This run uses the IHP SG13G2 PDK with a modified .lib file. The gates' delay, capacitance and power values were changed, so the results differ from those of the original IHP SG13G2. The other PDK files (.lef, .gds, wire RC) are unchanged.

[config.mk]
export PLATFORM = ihp-sg13g2
export DESIGN_NAME = control_elevador_3p
export DESIGN_NICKNAME = d
export VERILOG_FILES = /design/src/rtl/control_elevador_3p.sv
export SDC_FILE = /design/constraint.sdc
export NUM_CORES = 1
export LEC_CHECK = 0
export BUFFER_PORTS_ARGS = -buffer_cell sg13g2_buf_2
export CORE_MARGIN = 35
export CORE_UTILIZATION = 40
export DETAILED_ROUTE_END_ITERATION = 7
export GPL_TIMING_DRIVEN = 0
export LIB_FILES = /design/modified/sg13g2_stdcell_typ_1p20V_25C.lib
export MAX_ROUTING_LAYER = Metal4
export PLACE_DENSITY = 0.55
export SYNTH_ARGS = -nofsm -noshare
export SYNTH_HDL_FRONTEND = slang
export SYNTH_SLANG_ARGS = --single-unit
export TNS_END_PERCENT = 5
[constraint.sdc]
create_clock -name clk -period 4.1 [get_ports clk]
set_input_delay 0.82 -clock clk [delete_from_list [all_inputs] [get_ports clk]]
set_output_delay 0.82 -clock clk [all_outputs]
set_load 0.02 [all_outputs]
[src/rtl/control_elevador_3p.sv]
// Request scheduler and motion sequencer for a 3-floor elevator.
// Latches floor calls, keeps travel direction while calls remain ahead, and times travel and door intervals on tick.
module control_elevador_3p #(
  parameter int unsigned T_VIAJE  = 4,
  parameter int unsigned T_PUERTA = 3
) (
  input  logic       clk,
  input  logic       rst,
  input  logic       tick,
  input  logic [2:0] btn,
  output logic [1:0] piso_actual,
  output logic       motor_sub,
  output logic       motor_baj,
  output logic       puerta_abierta,
  output logic [2:0] pendientes
);

  typedef enum logic [1:0] {REPOSO, SUBIENDO, BAJANDO, PUERTA} estado_t;

  localparam logic [3:0] LIM_VIAJE  = 4'(T_VIAJE - 1);
  localparam logic [3:0] LIM_PUERTA = 4'(T_PUERTA - 1);

  estado_t    estado_q, estado_d;
  logic [1:0] piso_q, piso_d;
  logic [2:0] pend_q, pend_d;
  logic [3:0] timer_q, timer_d;
  logic       dir_sub_q, dir_sub_d;
  logic       motor_sub_q, motor_sub_d;
  logic       motor_baj_q, motor_baj_d;
  logic       puerta_q, puerta_d;

  function automatic logic [2:0] one_hot(input logic [1:0] p);
    case (p)
      2'd0:    one_hot = 3'b001;
      2'd1:    one_hot = 3'b010;
      2'd2:    one_hot = 3'b100;
      default: one_hot = 3'b000;
    endcase
  endfunction

  function automatic logic [2:0] sobre(input logic [1:0] p);
    case (p)
      2'd0:    sobre = 3'b110;
      2'd1:    sobre = 3'b100;
      default: sobre = 3'b000;
    endcase
  endfunction

  function automatic logic [2:0] bajo(input logic [1:0] p);
    case (p)
      2'd1:    bajo = 3'b001;
      2'd2:    bajo = 3'b011;
      default: bajo = 3'b000;
    endcase
  endfunction

  logic [2:0] piso_oh, oh_nuevo, btn_mask, pend_all;
  logic [1:0] piso_nuevo;
  logic       aqui, btn_aqui, hay_arriba, hay_abajo, viaje_fin, puerta_fin;
  logic [3:0] timer_inc;

  always_comb begin
    piso_oh    = one_hot(piso_q);
    btn_aqui   = |(btn & piso_oh);
    // Calls at the current floor are never latched while stopped there.
    btn_mask   = (estado_q == REPOSO || estado_q == PUERTA) ? (btn & ~piso_oh) : btn;
    pend_all   = pend_q | btn_mask;
    aqui       = |((btn | pend_q) & piso_oh);
    hay_arriba = |(pend_all & sobre(piso_q));
    hay_abajo  = |(pend_all & bajo(piso_q));
    viaje_fin  = tick && (timer_q == LIM_VIAJE);
    puerta_fin = tick && (timer_q == LIM_PUERTA);
    timer_inc  = tick ? (timer_q + 4'd1) : timer_q;

    estado_d   = estado_q;
    piso_d     = piso_q;
    pend_d     = pend_all;
    timer_d    = timer_inc;
    dir_sub_d  = dir_sub_q;
    piso_nuevo = piso_q;
    oh_nuevo   = piso_oh;

    case (estado_q)
      REPOSO: begin
        if (aqui) begin
          estado_d = PUERTA;
          pend_d   = pend_all & ~piso_oh;
        end else if (hay_arriba && hay_abajo) begin
          estado_d = dir_sub_q ? SUBIENDO : BAJANDO;
        end else if (hay_arriba) begin
          estado_d = SUBIENDO;
        end else if (hay_abajo) begin
          estado_d = BAJANDO;
        end
      end
      SUBIENDO: begin
        if (viaje_fin) begin
          piso_nuevo = (piso_q < 2'd2) ? (piso_q + 2'd1) : piso_q;
          oh_nuevo   = one_hot(piso_nuevo);
          piso_d     = piso_nuevo;
          dir_sub_d  = 1'b1;
          timer_d    = 4'd0;
          if (|(pend_all & oh_nuevo)) begin
            estado_d = PUERTA;
            pend_d   = pend_all & ~oh_nuevo;
          end else if (!(|(pend_all & sobre(piso_nuevo)))) begin
            estado_d = REPOSO;
          end
        end
      end
      BAJANDO: begin
        if (viaje_fin) begin
          piso_nuevo = (piso_q > 2'd0) ? (piso_q - 2'd1) : piso_q;
          oh_nuevo   = one_hot(piso_nuevo);
          piso_d     = piso_nuevo;
          dir_sub_d  = 1'b0;
          timer_d    = 4'd0;
          if (|(pend_all & oh_nuevo)) begin
            estado_d = PUERTA;
            pend_d   = pend_all & ~oh_nuevo;
          end else if (!(|(pend_all & bajo(piso_nuevo)))) begin
            estado_d = REPOSO;
          end
        end
      end
      PUERTA: begin
        pend_d = pend_all & ~piso_oh;
        // A call at this floor keeps the door open by restarting its interval.
        if (btn_aqui) begin
          timer_d = 4'd0;
        end else if (puerta_fin) begin
          estado_d = REPOSO;
        end
      end
      default: estado_d = REPOSO;
    endcase

    if (estado_d != estado_q) begin
      timer_d = 4'd0;
    end

    motor_sub_d = (estado_d == SUBIENDO);
    motor_baj_d = (estado_d == BAJANDO);
    puerta_d    = (estado_d == PUERTA);
  end

  always_ff @(posedge clk) begin
    if (rst) begin
      estado_q    <= REPOSO;
      piso_q      <= 2'd0;
      pend_q      <= 3'b000;
      timer_q     <= 4'd0;
      dir_sub_q   <= 1'b1;
      motor_sub_q <= 1'b0;
      motor_baj_q <= 1'b0;
      puerta_q    <= 1'b0;
    end else begin
      estado_q    <= estado_d;
      piso_q      <= piso_d;
      pend_q      <= pend_d;
      timer_q     <= timer_d;
      dir_sub_q   <= dir_sub_d;
      motor_sub_q <= motor_sub_d;
      motor_baj_q <= motor_baj_d;
      puerta_q    <= puerta_d;
    end
  end

  // Direction choice must never move the car past the end floors.
  always_ff @(posedge clk) begin
    if (!rst) begin
      assert (piso_q != 2'd3);
      assert (!(estado_q == SUBIENDO && piso_q == 2'd2));
      assert (!(estado_q == BAJANDO && piso_q == 2'd0));
    end
  end

  assign piso_actual    = piso_q;
  assign pendientes     = pend_q;
  assign motor_sub      = motor_sub_q;
  assign motor_baj      = motor_baj_q;
  assign puerta_abierta = puerta_q;

endmodule

[ihp-sg13g2_excerpts/config.mk]
# From ihp-sg13g2/config.mk (excerpt)
# The design's config.mk overrides what is set with ?=.
export DONT_USE_CELLS += \
sg13g2_lgcp_1 \
sg13g2_sighold \
sg13g2_slgcp_1 \
sg13g2_dfrbp_2
export IO_PLACER_V ?= Metal2
export IO_PLACER_H ?= Metal3
export CORE_MARGIN ?= 17.5
export PLACE_DENSITY ?= 0.65
export MIN_ROUTING_LAYER    ?= Metal2
export MAX_ROUTING_LAYER    ?= Metal5
[ihp-sg13g2_excerpts/tech.lef]
# From ihp-sg13g2/lef/sg13g2_tech.lef (excerpt)
LAYER Metal2
  TYPE ROUTING ;
  DIRECTION VERTICAL ;
  PITCH 0.48 ;
  WIDTH 0.20 ;
END Metal2
LAYER Metal3
  TYPE ROUTING ;
  DIRECTION HORIZONTAL ;
  PITCH 0.42 ;
  WIDTH 0.20 ;
END Metal3
LAYER Metal4
  TYPE ROUTING ;
  DIRECTION VERTICAL ;
  PITCH 0.48 ;
  WIDTH 0.20 ;
END Metal4
LAYER Metal5
  TYPE ROUTING ;
  DIRECTION HORIZONTAL ;
  PITCH 0.42 ;
  WIDTH 0.20 ;
END Metal5
# From ihp-sg13g2/lef/sg13g2_stdcell.lef (excerpt)
SITE CoreSite
  CLASS CORE ;
  SIZE 0.48 BY 3.78 ;
END CoreSite
[ihp-sg13g2_excerpts/setRC.tcl]
# From ihp-sg13g2/setRC.tcl (excerpt)
# kohm/um and pF/um, for estimates until the routed wires are extracted.
set_layer_rc -layer Metal2 -resistance 2.53519E-03 -capacitance 1.69121E-04
set_layer_rc -layer Metal3 -resistance 1.54329E-03 -capacitance 1.82832E-04
set_layer_rc -layer Metal4 -resistance 6.31424E-04 -capacitance 1.66454E-04
set_layer_rc -layer Metal5 -resistance 6.84051E-04 -capacitance 8.57431E-05
set_wire_rc -signal -resistance 2.07259E-03 -capacitance 1.73072E-04
set_wire_rc -clock -resistance 2.48603E-03 -capacitance 1.44812E-04
[ihp-sg13g2_excerpts/modified/cells.lib]
/* Modified .lib (not the original IHP SG13G2 values) */
/* An excerpt, not the whole library; the values are the modified ones that the flow read. It holds,
   for a selection of cell families, the type with the most total area after synthesis. It also
   covers part of the worst setup path after synthesis. Delay tables are given for some arcs of that
   path, cut to the rows and columns near its slews and loads. Where several tables fit an arc's
   edges, the slowest sets its delay; tables that set no delay on this path are left out. Further
   tables are examples, with their first few index points only. Other cells, attributes and tables
   are omitted. */
/* /design/modified/sg13g2_stdcell_typ_1p20V_25C.lib (modified) */
library (sg13g2_stdcell_typ_1p20V_25C) {
  delay_model : table_lookup;
  capacitive_load_unit (1,pf);
  leakage_power_unit : "1pW";
  time_unit : "1ns";
  voltage_unit : "1V";
  nom_voltage : 1.2;
  power_lut_template (POWER_7x7ds1) {
    variable_1 : input_transition_time;
    variable_2 : total_output_net_capacitance;
  }
  lu_table_template (TIMING_DELAY_7x7ds1) {
    variable_1 : input_net_transition;
    variable_2 : total_output_net_capacitance;
  }
  power_lut_template (passive_POWER_7x1ds1) {
    variable_1 : input_transition_time;
  }
  cell (sg13g2_a21o_1) {
    area : 12.7008;
    pin (X) {
      direction : "output";
      function : "((A1*A2)+B1)";
      max_capacitance : 0.3;
      timing () {
        related_pin : "A2";
        timing_sense : positive_unate;
        timing_type : combinational;
        when : "!B1";
        cell_fall (TIMING_DELAY_7x7ds1) {
          index_1 ("0.0186, 0.0966, 0.174");
          index_2 ("0.001, 0.0234, 0.039");
          values ( \
            "0.128708, 0.211242, 0.257553", \
            "0.168709, 0.252086, 0.298317", \
            "0.196548, 0.281686, 0.328297" \
          );
        }
      }
    }
    pin (A1) {
      direction : "input";
      capacitance : 0.00288063;
    }
    pin (A2) {
      direction : "input";
      capacitance : 0.00297578;
    }
    pin (B1) {
      direction : "input";
      capacitance : 0.00278953;
    }
  }
  cell (sg13g2_a21oi_1) {
    area : 9.072;
    cell_leakage_power : 215.217;
    pin (Y) {
      direction : "output";
      function : "!((A1*A2)+B1)";
      max_capacitance : 0.3;
      internal_power () {
        related_pin : "B1";
        rise_power (POWER_7x7ds1) {
          index_1 ("0.0186, 0.0966");
          index_2 ("0.001, 0.0234");
          values ( \
            "0.00288826, 0.00346453", \
            "0.00281171, 0.00314401" \
          );
        }
      }
    }
    pin (A1) {
      direction : "input";
      capacitance : 0.00319476;
    }
    pin (A2) {
      direction : "input";
      capacitance : 0.00323246;
    }
    pin (B1) {
      direction : "input";
      capacitance : 0.00305099;
    }
  }
  cell (sg13g2_a21oi_2) {
    area : 14.5152;
    pin (Y) {
      direction : "output";
      function : "!((A1*A2)+B1)";
      max_capacitance : 0.6;
      timing () {
        related_pin : "A2";
        timing_sense : negative_unate;
        timing_type : combinational;
        cell_rise (TIMING_DELAY_7x7ds1) {
          index_1 ("0.0966, 0.174");
          index_2 ("0.001, 0.0468, 0.078");
          values ( \
            "0.100542, 0.280136, 0.395921", \
            "0.121005, 0.315764, 0.432733" \
          );
        }
      }
    }
    pin (A1) {
      direction : "input";
      capacitance : 0.00616182;
    }
    pin (A2) {
      direction : "input";
      capacitance : 0.0064451;
    }
    pin (B1) {
      direction : "input";
      capacitance : 0.00597852;
    }
  }
  cell (sg13g2_a221oi_1) {
    area : 14.5152;
    pin (Y) {
      direction : "output";
      function : "!((A1*A2)+(B1*B2)+C1)";
      max_capacitance : 0.3;
      timing () {
        related_pin : "B1";
        timing_sense : negative_unate;
        timing_type : combinational;
        when : "(A1 * !A2 * B2 * !C1)";
        cell_rise (TIMING_DELAY_7x7ds1) {
          index_1 ("0.0186, 0.0966, 0.174");
          index_2 ("0.001, 0.0234");
          values ( \
            "0.122158, 0.379177", \
            "0.156294, 0.417216", \
            "0.18123, 0.450454" \
          );
        }
      }
    }
    pin (A1) {
      direction : "input";
      capacitance : 0.00314454;
    }
    pin (A2) {
      direction : "input";
      capacitance : 0.00318262;
    }
    pin (B1) {
      direction : "input";
      capacitance : 0.0031;
    }
    pin (B2) {
      direction : "input";
      capacitance : 0.00320183;
    }
    pin (C1) {
      direction : "input";
      capacitance : 0.00302725;
    }
  }
  cell (sg13g2_and2_1) {
    area : 9.072;
    cell_leakage_power : 310.999;
    pin (X) {
      direction : "output";
      function : "(A*B)";
      max_capacitance : 0.3;
    }
    pin (A) {
      direction : "input";
      capacitance : 0.0022883;
    }
    pin (B) {
      direction : "input";
      capacitance : 0.00228251;
    }
  }
  cell (sg13g2_and4_1) {
    area : 14.5152;
    pin (X) {
      direction : "output";
      function : "(A*B*C*D)";
      max_capacitance : 0.3;
      timing () {
        related_pin : "C";
        timing_sense : positive_unate;
        timing_type : combinational;
        cell_rise (TIMING_DELAY_7x7ds1) {
          index_1 ("0.0186, 0.0966");
          index_2 ("0.001, 0.0234");
          values ( \
            "0.165526, 0.267048", \
            "0.200062, 0.301937" \
          );
        }
      }
    }
    pin (A) {
      direction : "input";
      capacitance : 0.00213279;
    }
    pin (B) {
      direction : "input";
      capacitance : 0.00224621;
    }
    pin (C) {
      direction : "input";
      capacitance : 0.00224207;
    }
    pin (D) {
      direction : "input";
      capacitance : 0.00224924;
    }
  }
  cell (sg13g2_buf_4) {
    area : 14.5152;
    cell_leakage_power : 506.031;
    pin (X) {
      direction : "output";
      function : "A";
      max_capacitance : 1.2;
      timing () {
        related_pin : "A";
        timing_sense : positive_unate;
        timing_type : combinational;
        cell_rise (TIMING_DELAY_7x7ds1) {
          index_1 ("0.0186, 0.0966");
          index_2 ("0.001, 0.0936");
          values ( \
            "0.0559815, 0.115713", \
            "0.088924, 0.14959" \
          );
        }
      }
    }
    pin (A) {
      direction : "input";
      capacitance : 0.00299874;
    }
  }
  cell (sg13g2_dfrbpq_1) {
    area : 48.9888;
    cell_leakage_power : 576.883;
    pin (Q) {
      direction : "output";
      function : "IQ";
      max_capacitance : 0.3;
      timing () {
        related_pin : "CLK";
        timing_sense : non_unate;
        timing_type : rising_edge;
        cell_rise (TIMING_DELAY_7x7ds1) {
          index_1 ("0.0186, 0.0966");
          index_2 ("0.001, 0.0234");
          values ( \
            "0.198516, 0.281376", \
            "0.246231, 0.329822" \
          );
        }
      }
    }
    pin (CLK) {
      direction : "input";
      capacitance : 0.00276968;
      internal_power () {
        rise_power (passive_POWER_7x1ds1) {
          index_1 ("0.0186, 0.0966");
          values ( \
            "0.00950025, 0.00916803" \
          );
        }
      }
    }
    pin (D) {
      direction : "input";
      capacitance : 0.00141962;
    }
    pin (RESET_B) {
      direction : "input";
      capacitance : 0.00508666;
    }
    ff (IQ,IQN) {
      clear : "RESET_B'";
      clocked_on : "CLK";
      next_state : "D";
    }
  }
  cell (sg13g2_inv_1) {
    area : 5.4432;
    cell_leakage_power : 108.996;
    pin (Y) {
      direction : "output";
      function : "!(A)";
      max_capacitance : 0.3;
      timing () {
        related_pin : "A";
        timing_sense : negative_unate;
        timing_type : combinational;
        cell_rise (TIMING_DELAY_7x7ds1) {
          index_1 ("0.0186, 0.0966");
          index_2 ("0.001, 0.0234, 0.039");
          values ( \
            "0.0248833, 0.102725, 0.155046", \
            "0.0481984, 0.154129, 0.208534" \
          );
        }
      }
    }
    pin (A) {
      direction : "input";
      capacitance : 0.00286745;
    }
  }
  cell (sg13g2_mux2_2) {
    area : 19.9584;
    cell_leakage_power : 411.358;
    pin (X) {
      direction : "output";
      function : "(!S*A0)+(S*A1)";
      max_capacitance : 0.6;
      timing () {
        related_pin : "A0";
        timing_sense : positive_unate;
        timing_type : combinational;
        cell_rise (TIMING_DELAY_7x7ds1) {
          index_1 ("0.0186, 0.0966, 0.174");
          index_2 ("0.001, 0.0468");
          values ( \
            "0.127816, 0.238222", \
            "0.181318, 0.29236", \
            "0.220187, 0.333559" \
          );
        }
      }
    }
    pin (A0) {
      direction : "input";
      capacitance : 0.00235627;
    }
    pin (A1) {
      direction : "input";
      capacitance : 0.00244398;
    }
    pin (S) {
      direction : "input";
      capacitance : 0.00428585;
    }
  }
  cell (sg13g2_nand2_1) {
    area : 7.2576;
    cell_leakage_power : 115.369;
    pin (Y) {
      direction : "output";
      function : "!(A*B)";
      max_capacitance : 0.3;
      timing () {
        related_pin : "A";
        timing_sense : negative_unate;
        timing_type : combinational;
        cell_rise (TIMING_DELAY_7x7ds1) {
          index_1 ("0.0186, 0.0966");
          index_2 ("0.001, 0.0234, 0.039");
          values ( \
            "0.0193103, 0.0738313, 0.110582", \
            "0.0371498, 0.110086, 0.148147" \
          );
        }
      }
    }
    pin (A) {
      direction : "input";
      capacitance : 0.00274163;
    }
    pin (B) {
      direction : "input";
      capacitance : 0.00282921;
    }
  }
  cell (sg13g2_nor2_1) {
    area : 7.2576;
    cell_leakage_power : 168.335;
    pin (Y) {
      direction : "output";
      function : "!(A+B)";
      max_capacitance : 0.3;
      timing () {
        related_pin : "A";
        timing_sense : negative_unate;
        timing_type : combinational;
        cell_rise (TIMING_DELAY_7x7ds1) {
          index_1 ("0.0186, 0.0966");
          index_2 ("0.001, 0.0234, 0.039");
          values ( \
            "0.0377531, 0.155625, 0.236426", \
            "0.0590495, 0.183636, 0.264709" \
          );
        }
      }
    }
    pin (A) {
      direction : "input";
      capacitance : 0.00361841;
    }
    pin (B) {
      direction : "input";
      capacitance : 0.00347368;
    }
  }
  cell (sg13g2_o21ai_1) {
    area : 9.072;
    cell_leakage_power : 143.103;
    pin (Y) {
      direction : "output";
      function : "!((A1+A2)*B1)";
      max_capacitance : 0.3;
      timing () {
        related_pin : "A1";
        timing_sense : negative_unate;
        timing_type : combinational;
        cell_rise (TIMING_DELAY_7x7ds1) {
          index_1 ("0.0186, 0.0966");
          index_2 ("0.001, 0.0234, 0.039");
          values ( \
            "0.0835519, 0.279534, 0.41373", \
            "0.119185, 0.32004, 0.45459" \
          );
        }
      }
      internal_power () {
        related_pin : "B1";
        rise_power (POWER_7x7ds1) {
          index_1 ("0.0186, 0.0966, 0.174");
          index_2 ("0.001, 0.0234");
          values ( \
            "0.00234755, 0.00305944", \
            "0.00213496, 0.00273227", \
            "0.00234049, 0.00253175" \
          );
        }
      }
    }
    pin (A1) {
      direction : "input";
      capacitance : 0.0028321;
    }
    pin (A2) {
      direction : "input";
      capacitance : 0.0028061;
    }
    pin (B1) {
      direction : "input";
      capacitance : 0.00269609;
    }
  }
  cell (sg13g2_or2_1) {
    area : 9.072;
    cell_leakage_power : 129.831;
    pin (X) {
      direction : "output";
      function : "(A+B)";
      max_capacitance : 0.3;
      timing () {
        related_pin : "A";
        timing_sense : positive_unate;
        timing_type : combinational;
        cell_fall (TIMING_DELAY_7x7ds1) {
          index_1 ("0.0186, 0.0966");
          index_2 ("0.001, 0.0234");
          values ( \
            "0.137238, 0.232916", \
            "0.18069, 0.277586" \
          );
        }
      }
    }
    pin (A) {
      direction : "input";
      capacitance : 0.001975;
    }
    pin (B) {
      direction : "input";
      capacitance : 0.0018377;
    }
  }
  cell (sg13g2_tiehi) {
    area : 7.2576;
    cell_leakage_power : 84.7765;
    pin (L_HI) {
      direction : "output";
      function : "1";
    }
  }
  cell (sg13g2_xor2_1) {
    area : 14.5152;
    cell_leakage_power : 242.11;
    pin (X) {
      direction : "output";
      function : "(A^B)";
      max_capacitance : 0.3;
      timing () {
        related_pin : "A";
        timing_sense : non_unate;
        timing_type : combinational;
        cell_rise (TIMING_DELAY_7x7ds1) {
          index_1 ("0.0186, 0.0966, 0.174");
          index_2 ("0.001, 0.0234, 0.039");
          values ( \
            "0.0499173, 0.162067, 0.238878", \
            "0.0742387, 0.190202, 0.267263", \
            "0.0891225, 0.213886, 0.291592" \
          );
        }
      }
    }
    pin (A) {
      direction : "input";
      capacitance : 0.00660706;
    }
    pin (B) {
      direction : "input";
      capacitance : 0.00590595;
    }
  }
}
The following results are with the modified .lib, not the original.
Word-level counts from Yosys, hierarchy flattened
Cells that the tools add are included.
{ "word_totals": {"input_bits": 6, "ff_bits": 15, "wordCells": 117, "out_inout_bits": 8} }
{ "op_classes": {"n_lt_le_gt_ge": 2, "n_addsub": 3, "n_mux": 50, "reduce_logical": 20, "eq_ne": 17, "bitwise_logic": 17} }
{ "ops": {"columns": ["op", "count"], "rows": [
  ["2-to-1 mux 3 bit", 16],
  ["bitwise AND 3 bit", 12],
  ["2-to-1 mux 2 bit", 17],
  ["one-hot mux 3 bit (3 select lines)", 3],
  ["OR reduction 3 bit", 8],
  ["== test 2 bit (second input constant)", 7],
  ["2-to-1 mux 4 bit", 3],
  ["one-hot mux 2 bit (2 select lines)", 3],
  ["one-hot mux 3 bit (2 select lines)", 2],
  ["one-hot mux 3 bit (4 select lines)", 1],
  ["== test 2 x 1 -> 1 bit (second input constant)", 5],
  ["inverter 3 bit", 3],
  ["== test 4 x 2 -> 1 bit (second input constant)", 2],
  ["zero test 2 bit", 4],
  ["one-hot mux 2 bit (4 select lines)", 1],
  ["one-hot mux 4 bit (2 select lines)", 1],
  ["OR 3 bit", 2],
  ["adder 4 x 1 -> 4 bit (second input constant)", 1],
  ["!= test 2 bit (second input constant)", 2],
  ["OR reduction 2 bit", 2],
  ["logical AND 1 bit", 3],
  ["AND reduction 3 bit", 1],
  ["adder 2 x 1 -> 2 bit (second input constant)", 1],
  ["greater-than comparator 2 x 1 -> 1 bit (second input constant)", 1],
  ["7 further kinds", 8]
]} }

Depth between registers and ports, before layout
{ "depth": {"ltp_word": 19, "mapped_depth": 8, "mapped_depth_nobuf": 6} }

Worst setup path before layout
No wires, ideal clock.
{ "synth_path": {"path_type": "input -> register", "startpoint": "in btn[2]", "endpoint": "reg motor_baj_q (netlist: motor_baj)", "required_time_ns": 3.944, "setup_ns": 0.156, "slack_ns": 2.083, "t_arrival_ns": 1.860, "n_path_buf": 0, "cell_stages": 6, "cell_sequence": "or2_1 -> a21o_1 -> a221oi_1 -> a221oi_1 -> a21oi_2 -> and4_1"} }
{ "synth_via": {"elab_chain_cells": 11, "word_cells_on_any_way": 34, "cone_classes": "eq/ne: 1; mux: 13; bitwise: 11; reduce/logical: 9"} }
{ "synth_lines": {"columns": ["item", "line", "text"], "rows": [
  ["from (decl)", "10", "input logic [2:0] btn,"],
  ["bitwise AND 3 bit", "66", "btn_mask = (estado_q == REPOSO || estado_q == PUERTA) ? (btn & ~piso_oh) : btn;"],
  ["2-to-1 mux 3 bit", "66", null],
  ["OR 3 bit", "67", "pend_all = pend_q | btn_mask;"],
  ["bitwise AND 3 bit", "70", "hay_abajo = |(pend_all & bajo(piso_q));"],
  ["OR reduction 3 bit", "70", null],
  ["2-to-1 mux 2 bit", "92", "end else if (hay_abajo) begin"],
  ["2-to-1 mux 2 bit", "90", "end else if (hay_arriba) begin"],
  ["2-to-1 mux 2 bit", "88", "end else if (hay_arriba && hay_abajo) begin"],
  ["2-to-1 mux 2 bit", "85", "if (aqui) begin"],
  ["one-hot mux 2 bit (4 select lines) *", "83", "case (estado_q)"],
  ["== test 2 bit *", "143", "motor_baj_d = (estado_d == BAJANDO);"],
  ["to (signal assigned)", "164", "motor_baj_q <= motor_baj_d;"],
  ["to (decl)", "29", "logic motor_baj_q, motor_baj_d;"]
]} }
Every way passes the cells marked *; elsewhere a longest branch is shown, timed or not.
A chain may end at the register's enable or synchronous reset.

Worst setup path after layout
{ "layout_path": {"startpoint": "in btn[2]", "endpoint": "reg timer_q[0]"} }
{ "layout_via": {"elab_chain_cells": 12, "word_cells_on_any_way": 37, "cone_classes": "eq/ne: 1; mux: 15; bitwise: 11; reduce/logical: 10"} }
{ "layout_lines": {"columns": ["item", "line", "text"], "rows": [
  ["bitwise AND 3 bit", "66", null],
  ["2-to-1 mux 3 bit", "66", null],
  ["OR 3 bit", "67", null],
  ["bitwise AND 3 bit", "70", null],
  ["OR reduction 3 bit", "70", null],
  ["2-to-1 mux 2 bit", "92", null],
  ["2-to-1 mux 2 bit", "90", null],
  ["2-to-1 mux 2 bit", "88", null],
  ["2-to-1 mux 2 bit", "85", null],
  ["one-hot mux 2 bit (4 select lines)", "83", null],
  ["!= test 2 bit", "138", "if (estado_d != estado_q) begin"],
  ["OR reduction 2 bit (no line)", null, null],
  ["to (signal assigned)", "161", "timer_q <= timer_d;"],
  ["to (decl)", "26", "logic [3:0] timer_q, timer_d;"]
]} }
Several ways; a longest one is shown, not always the timed one.

Cells and area after synthesis, for the excerpt's cell types
{ "synth_cells_by_type": {"columns": ["cell", "count", "area_um2"], "rows": [
  ["dfrbpq_1", 15, 734.8],
  ["o21ai_1", 15, 136.1],
  ["a21oi_1", 13, 117.9],
  ["nor2_1", 15, 108.9],
  ["a221oi_1", 6, 87.1],
  ["nand2_1", 12, 87.1],
  ["buf_4", 5, 72.6],
  ["and2_1", 5, 45.4],
  ["or2_1", 5, 45.4],
  ["xor2_1", 3, 43.5],
  ["a21o_1", 3, 38.1],
  ["inv_1", 6, 32.7],
  ["and4_1", 2, 29.0],
  ["mux2_2", 1, 20.0],
  ["a21oi_2", 1, 14.5],
  ["tiehi", 1, 7.3],
  ["other types (14)", 45, 455.3],
  ["all cells", 153, 2075.6]
]} }

Slew, load and delay along the worst setup path after synthesis
No wires, ideal clock.
{ "synth_launch": {"path_type": "input -> register", "port_arrival_ns": 0.8200} }
{ "synth_arcs": {"columns": ["cell", "pins", "edges", "in_slew_ns", "load_cap_pF", "cell_delay_ns", "t_out_ns"], "rows": [
  ["or2_1", "A -> X", "fall -> fall", 0.0000, 0.0113, 0.1708, 0.9908],
  ["a21o_1", "A2 -> X", "fall -> fall", 0.0806, 0.0031, 0.1683, 1.1592],
  ["a221oi_1", "B1 -> Y", "fall -> rise", 0.0367, 0.0062, 0.1898, 1.3489],
  ["a221oi_1", "B1 -> Y", "rise -> fall", 0.1881, 0.0086, 0.1820, 1.5310],
  ["a21oi_2", "A2 -> Y", "fall -> rise", 0.1473, 0.0060, 0.1346, 1.6655],
  ["and4_1", "C -> X", "rise -> rise", 0.0805, 0.0014, 0.1948, 1.8603]
]} }
{ "synth_path_end": {"t_arrival_ns": 1.8603, "required_time_ns": 3.9437, "slack_ns": 2.0834} }

The following results are with the modified .lib, not the original.
==> metrics.md <==
| Metric | Value |
|---|---|
| Share of layout cells above drive strength 1 | 0.1518 |
| Die ar. | 20170 um2 |
| Hold path startpoint | timer_q[3] |
| Post-CTS sizing | 0 |
| Metal4 wire len | 144 um |
| Register area share after synthesis | 0.3540 |
| Hold Vio Cnt, Final | 0 |
| Sequential power share | 0.549 |
| Synth Register Bits | 15 |
| Peak supply drop | 0.8661 mV |
| Maximum clock insertion buffer count | 2 |
| Level count of the clock H-tree | 2 |
| Via Count | 1196 |
| RSZ-0062 raised after global routing | no |
| Leak | 0.2377 uW |
| Ant. Diodes | 0 |
| Post-route ant nets | 0 |
| CTS tree | built |
| Iteration-0 DRC Markers | roughly 120 |
| Hold Crit Class | reg2reg |
| Initial antenna violation count | 0 |
| Num rows | 18 |
| Tot GR Track Use | 0.04368 |
| Relative slew slack | 0.8717 |
| Metal3 WL | 2029 um |
| Worst slew pin tran | 0.3217 ns |
| Internal power | 250.0 uW |
| Arrival @ worst endpoint | 2.17 ns |
| Combinational Power Share | 0.228 |
| Worst Setup SP | btn[2] |
| WL/cell | 23.60 um |
| Core Box Area | 4866 um2 |
| Global placement routability congestion | a little under 0.6 |
| Synth Warn # | 1 |
| Clk sinks | 15 |
| Drt total wl | ~4500 um |
| Switch share | 0.2566 |
| Kind of critical path | in2reg |
| WL Metal2 | between 2000 and 2500 um |
| Post-layout min period | 2.203 ns |
| Die Y | 142.0 um |
| Hpwl dp | 3606 um |
| Clk_skew | slightly below 0.008 ns |
| DP Area | 2330 um2 |
| Clk pin slew, worst setup/hold paths | roughly 0.03 ns |
| Max-fanout violation count | 0 |
| Setup violators final | 0 |
| Critical Path Fanout Max | 6 |
| Nets | 198 |
| Critical path required time | about 4.1 ns |
| Max Slew Vio Count | 0 |
| Status | completed |
| Max Cap Viol | 0 |
| 1st-pass router iterations | 4 |
| Clock share of power | 0.223 |
| Post-synthesis instance area | 2076 um2 |
| Fmax | 0.4539 GHz |
| Largest net degree at the start of global routing | 9 |
| Layout area overhead | 16.00% |
| Clock latency on the worst-skew pair | 0.14 ns |
| Post-Synthesis Cells | about 150 |
| Overflow after GRT | 0 |
| Period utilisation layout | 0.5373 |
| Clock tree root driver cell | buf_4 |
| Netlist cell types | 30 |
| I/O pin count | 14 |
| Main synth FF type | dfrbpq_1 |
| CTS Hold Bufs | 0 |
| First-pass GRT wire length | 7322 um |
| Final setup TNS | 0 ns |
| Post-Route Utilization | 0.4948 |
| Syn_area_per_cell | 13.57 um2 |
| Initial cell density of the core | 0.4265 |
| PwrDens | 139.8 nW/um2 |
| Num tapcells | 0 |
| Die W | 142.0 um |
| Element type at the critical path end | flop |
| Final Cell Area | 2408 um2 |
| CTS Buf Count | 5 |
| DR vias/cell | 6.262 |
| Drc violations | 0 |
| Switch Pwr | 86.37 uW |
| Number of global-route vias before repair | 1180 |
| FF-to-FF Start | piso_actual[1] |
| Startpoint types | input pin |
| IO buf count | 12 |
| Post-CTS setup buffer count | 0 |
-- sequential cells by signal, indices dropped and copies added (netlist names) --
name / cells
pendientes: 3
estado_q: 2
dir_sub_q: 1
piso_actual: 2
motor_sub: 1
timer_q: 4
puerta_abierta: 1
motor_baj: 1
-- metrics by stage --
stage	hold slack (ns)	power [uW]	instances	worst slack, ns
floorplan	0.3710	241.5	167	2.083
global placement	0.3937	261.6	179	1.750
detailed placement	0.4073	262.7	185	1.763
CTS	0.4192	340.6	191	1.908
global route	0.4360	354.1	191	1.754
finish	0.4128	336.6	191	1.897
-- layout make-up --
| cell class | count | area, um2 |
|---|---|---|
| plain buffers | 10 | 114.3 |
| clock buffers | 5 | 72.58 |
| clock inverters | 1 | 5.443 |
| fillers | 306 | 2459 |
| inverters | 6 | 32.66 |
| multi-input cells | 121 | 1187 |
| flip-flops and latches | 15 | 734.8 |
| tie cells | 15 | 108.9 |
| repair buffers | 18 | 152.4 |
-- layout by cell type, fill, tap and decap left out, types with 3 or more instances in the layout --
cell and count:
nor4_1 8, inv_1 7, nor3_1 11, tiehi 15, a21oi_1 13, a21o_1 3, nand3_1 3, and2_1 5
a221oi_1 6, xor2_1 3, buf_2 15, o21ai_1 15, dfrbpq_1 15, nand2b_1 3, nor2_1 15, nor2b_1 6
buf_4 10, buf_1 8, nand2_1 12, or2_1 5
-- power groups by stage --
| stage | sequential [uW] | combinational, uW | clock [uW] |
|---|---|---|---|
| floorplan | 189 | 52.1 | 0 |
| global placement | 186 | 75.5 | 0 |
| detailed placement | 186 | 76.2 | 0 |
| CTS | 185 | 76.5 | 79.1 |
| global route | 186 | 84.8 | 83.7 |
| finish | 185 | 76.8 | 74.9 |
-- synth_stat cells, types with 2 or more instances --
| cell | n | area [um2] |
|---|---|---|
| dfrbpq_1 | 15 | 734.8 |
| nor2_1 | 15 | 108.9 |
| o21ai_1 | 15 | 136.1 |
| a21oi_1 | 13 | 117.9 |
| nand2_1 | 12 | 87.09 |
| nor3_1 | 11 | 99.79 |
| nor4_1 | 8 | 87.09 |
| a221oi_1 | 6 | 87.09 |
| inv_1 | 6 | 32.66 |
| nor2b_1 | 6 | 54.43 |
| and2_1 | 5 | 45.36 |
| buf_4 | 5 | 72.58 |
| or2_1 | 5 | 45.36 |
| a21o_1 | 3 | 38.10 |
| buf_2 | 3 | 27.22 |
| nand2b_1 | 3 | 27.22 |
| nand3_1 | 3 | 27.22 |
| xor2_1 | 3 | 43.55 |
| a22oi_1 | 2 | 21.70 |
| and4_1 | 2 | 29.03 |
| buf_1 | 2 | 14.52 |
| or3_1 | 2 | 25.40 |
-- cell families (layout without fill, tap and decap cells) --
logic type                count (synthesis)  after routing  share of synthesized area
AOI/OAI and AO/OA                        40             40                     0.2001
xor gates and xnor gates                  4              4                    0.02797
buffers and inverters                    16             40                    0.07081
DFF                                      15             15                     0.3540
muxes                                     1              1                   0.009616
other                                     1             15                   0.003497
and+or+nand+nor                          76             76                     0.3339
-- worst max-delay path, cell delays in order --
cell	delay (ns)
buf_2	0.07
or2_1	0.22
a21o_1	0.18
a221oi_1	0.24
a221oi_1	0.19
o21ai_1	0.34
nor4_1	0.11
-- final timing paths --
path	slack (ns)	cells past startpoint	end
max	1.90	7	timer_q[0]
min	0.41	2	timer_q[3]
max reg2reg	2.29	8	timer_q[1]
min reg2reg	0.41	2	timer_q[3]
-- per-layer routing --
metal / global-route usage / up-vias / part of all wire
Metal5: - / - / 0
Metal4: 0.0006732 / 0 / 0.032
Metal3: 0.05063 / 34 / 0.45
Metal2: 0.07787 / 544 / 0.52
Metal1: - / 618 / -
(Power assumes the default switching activity.)
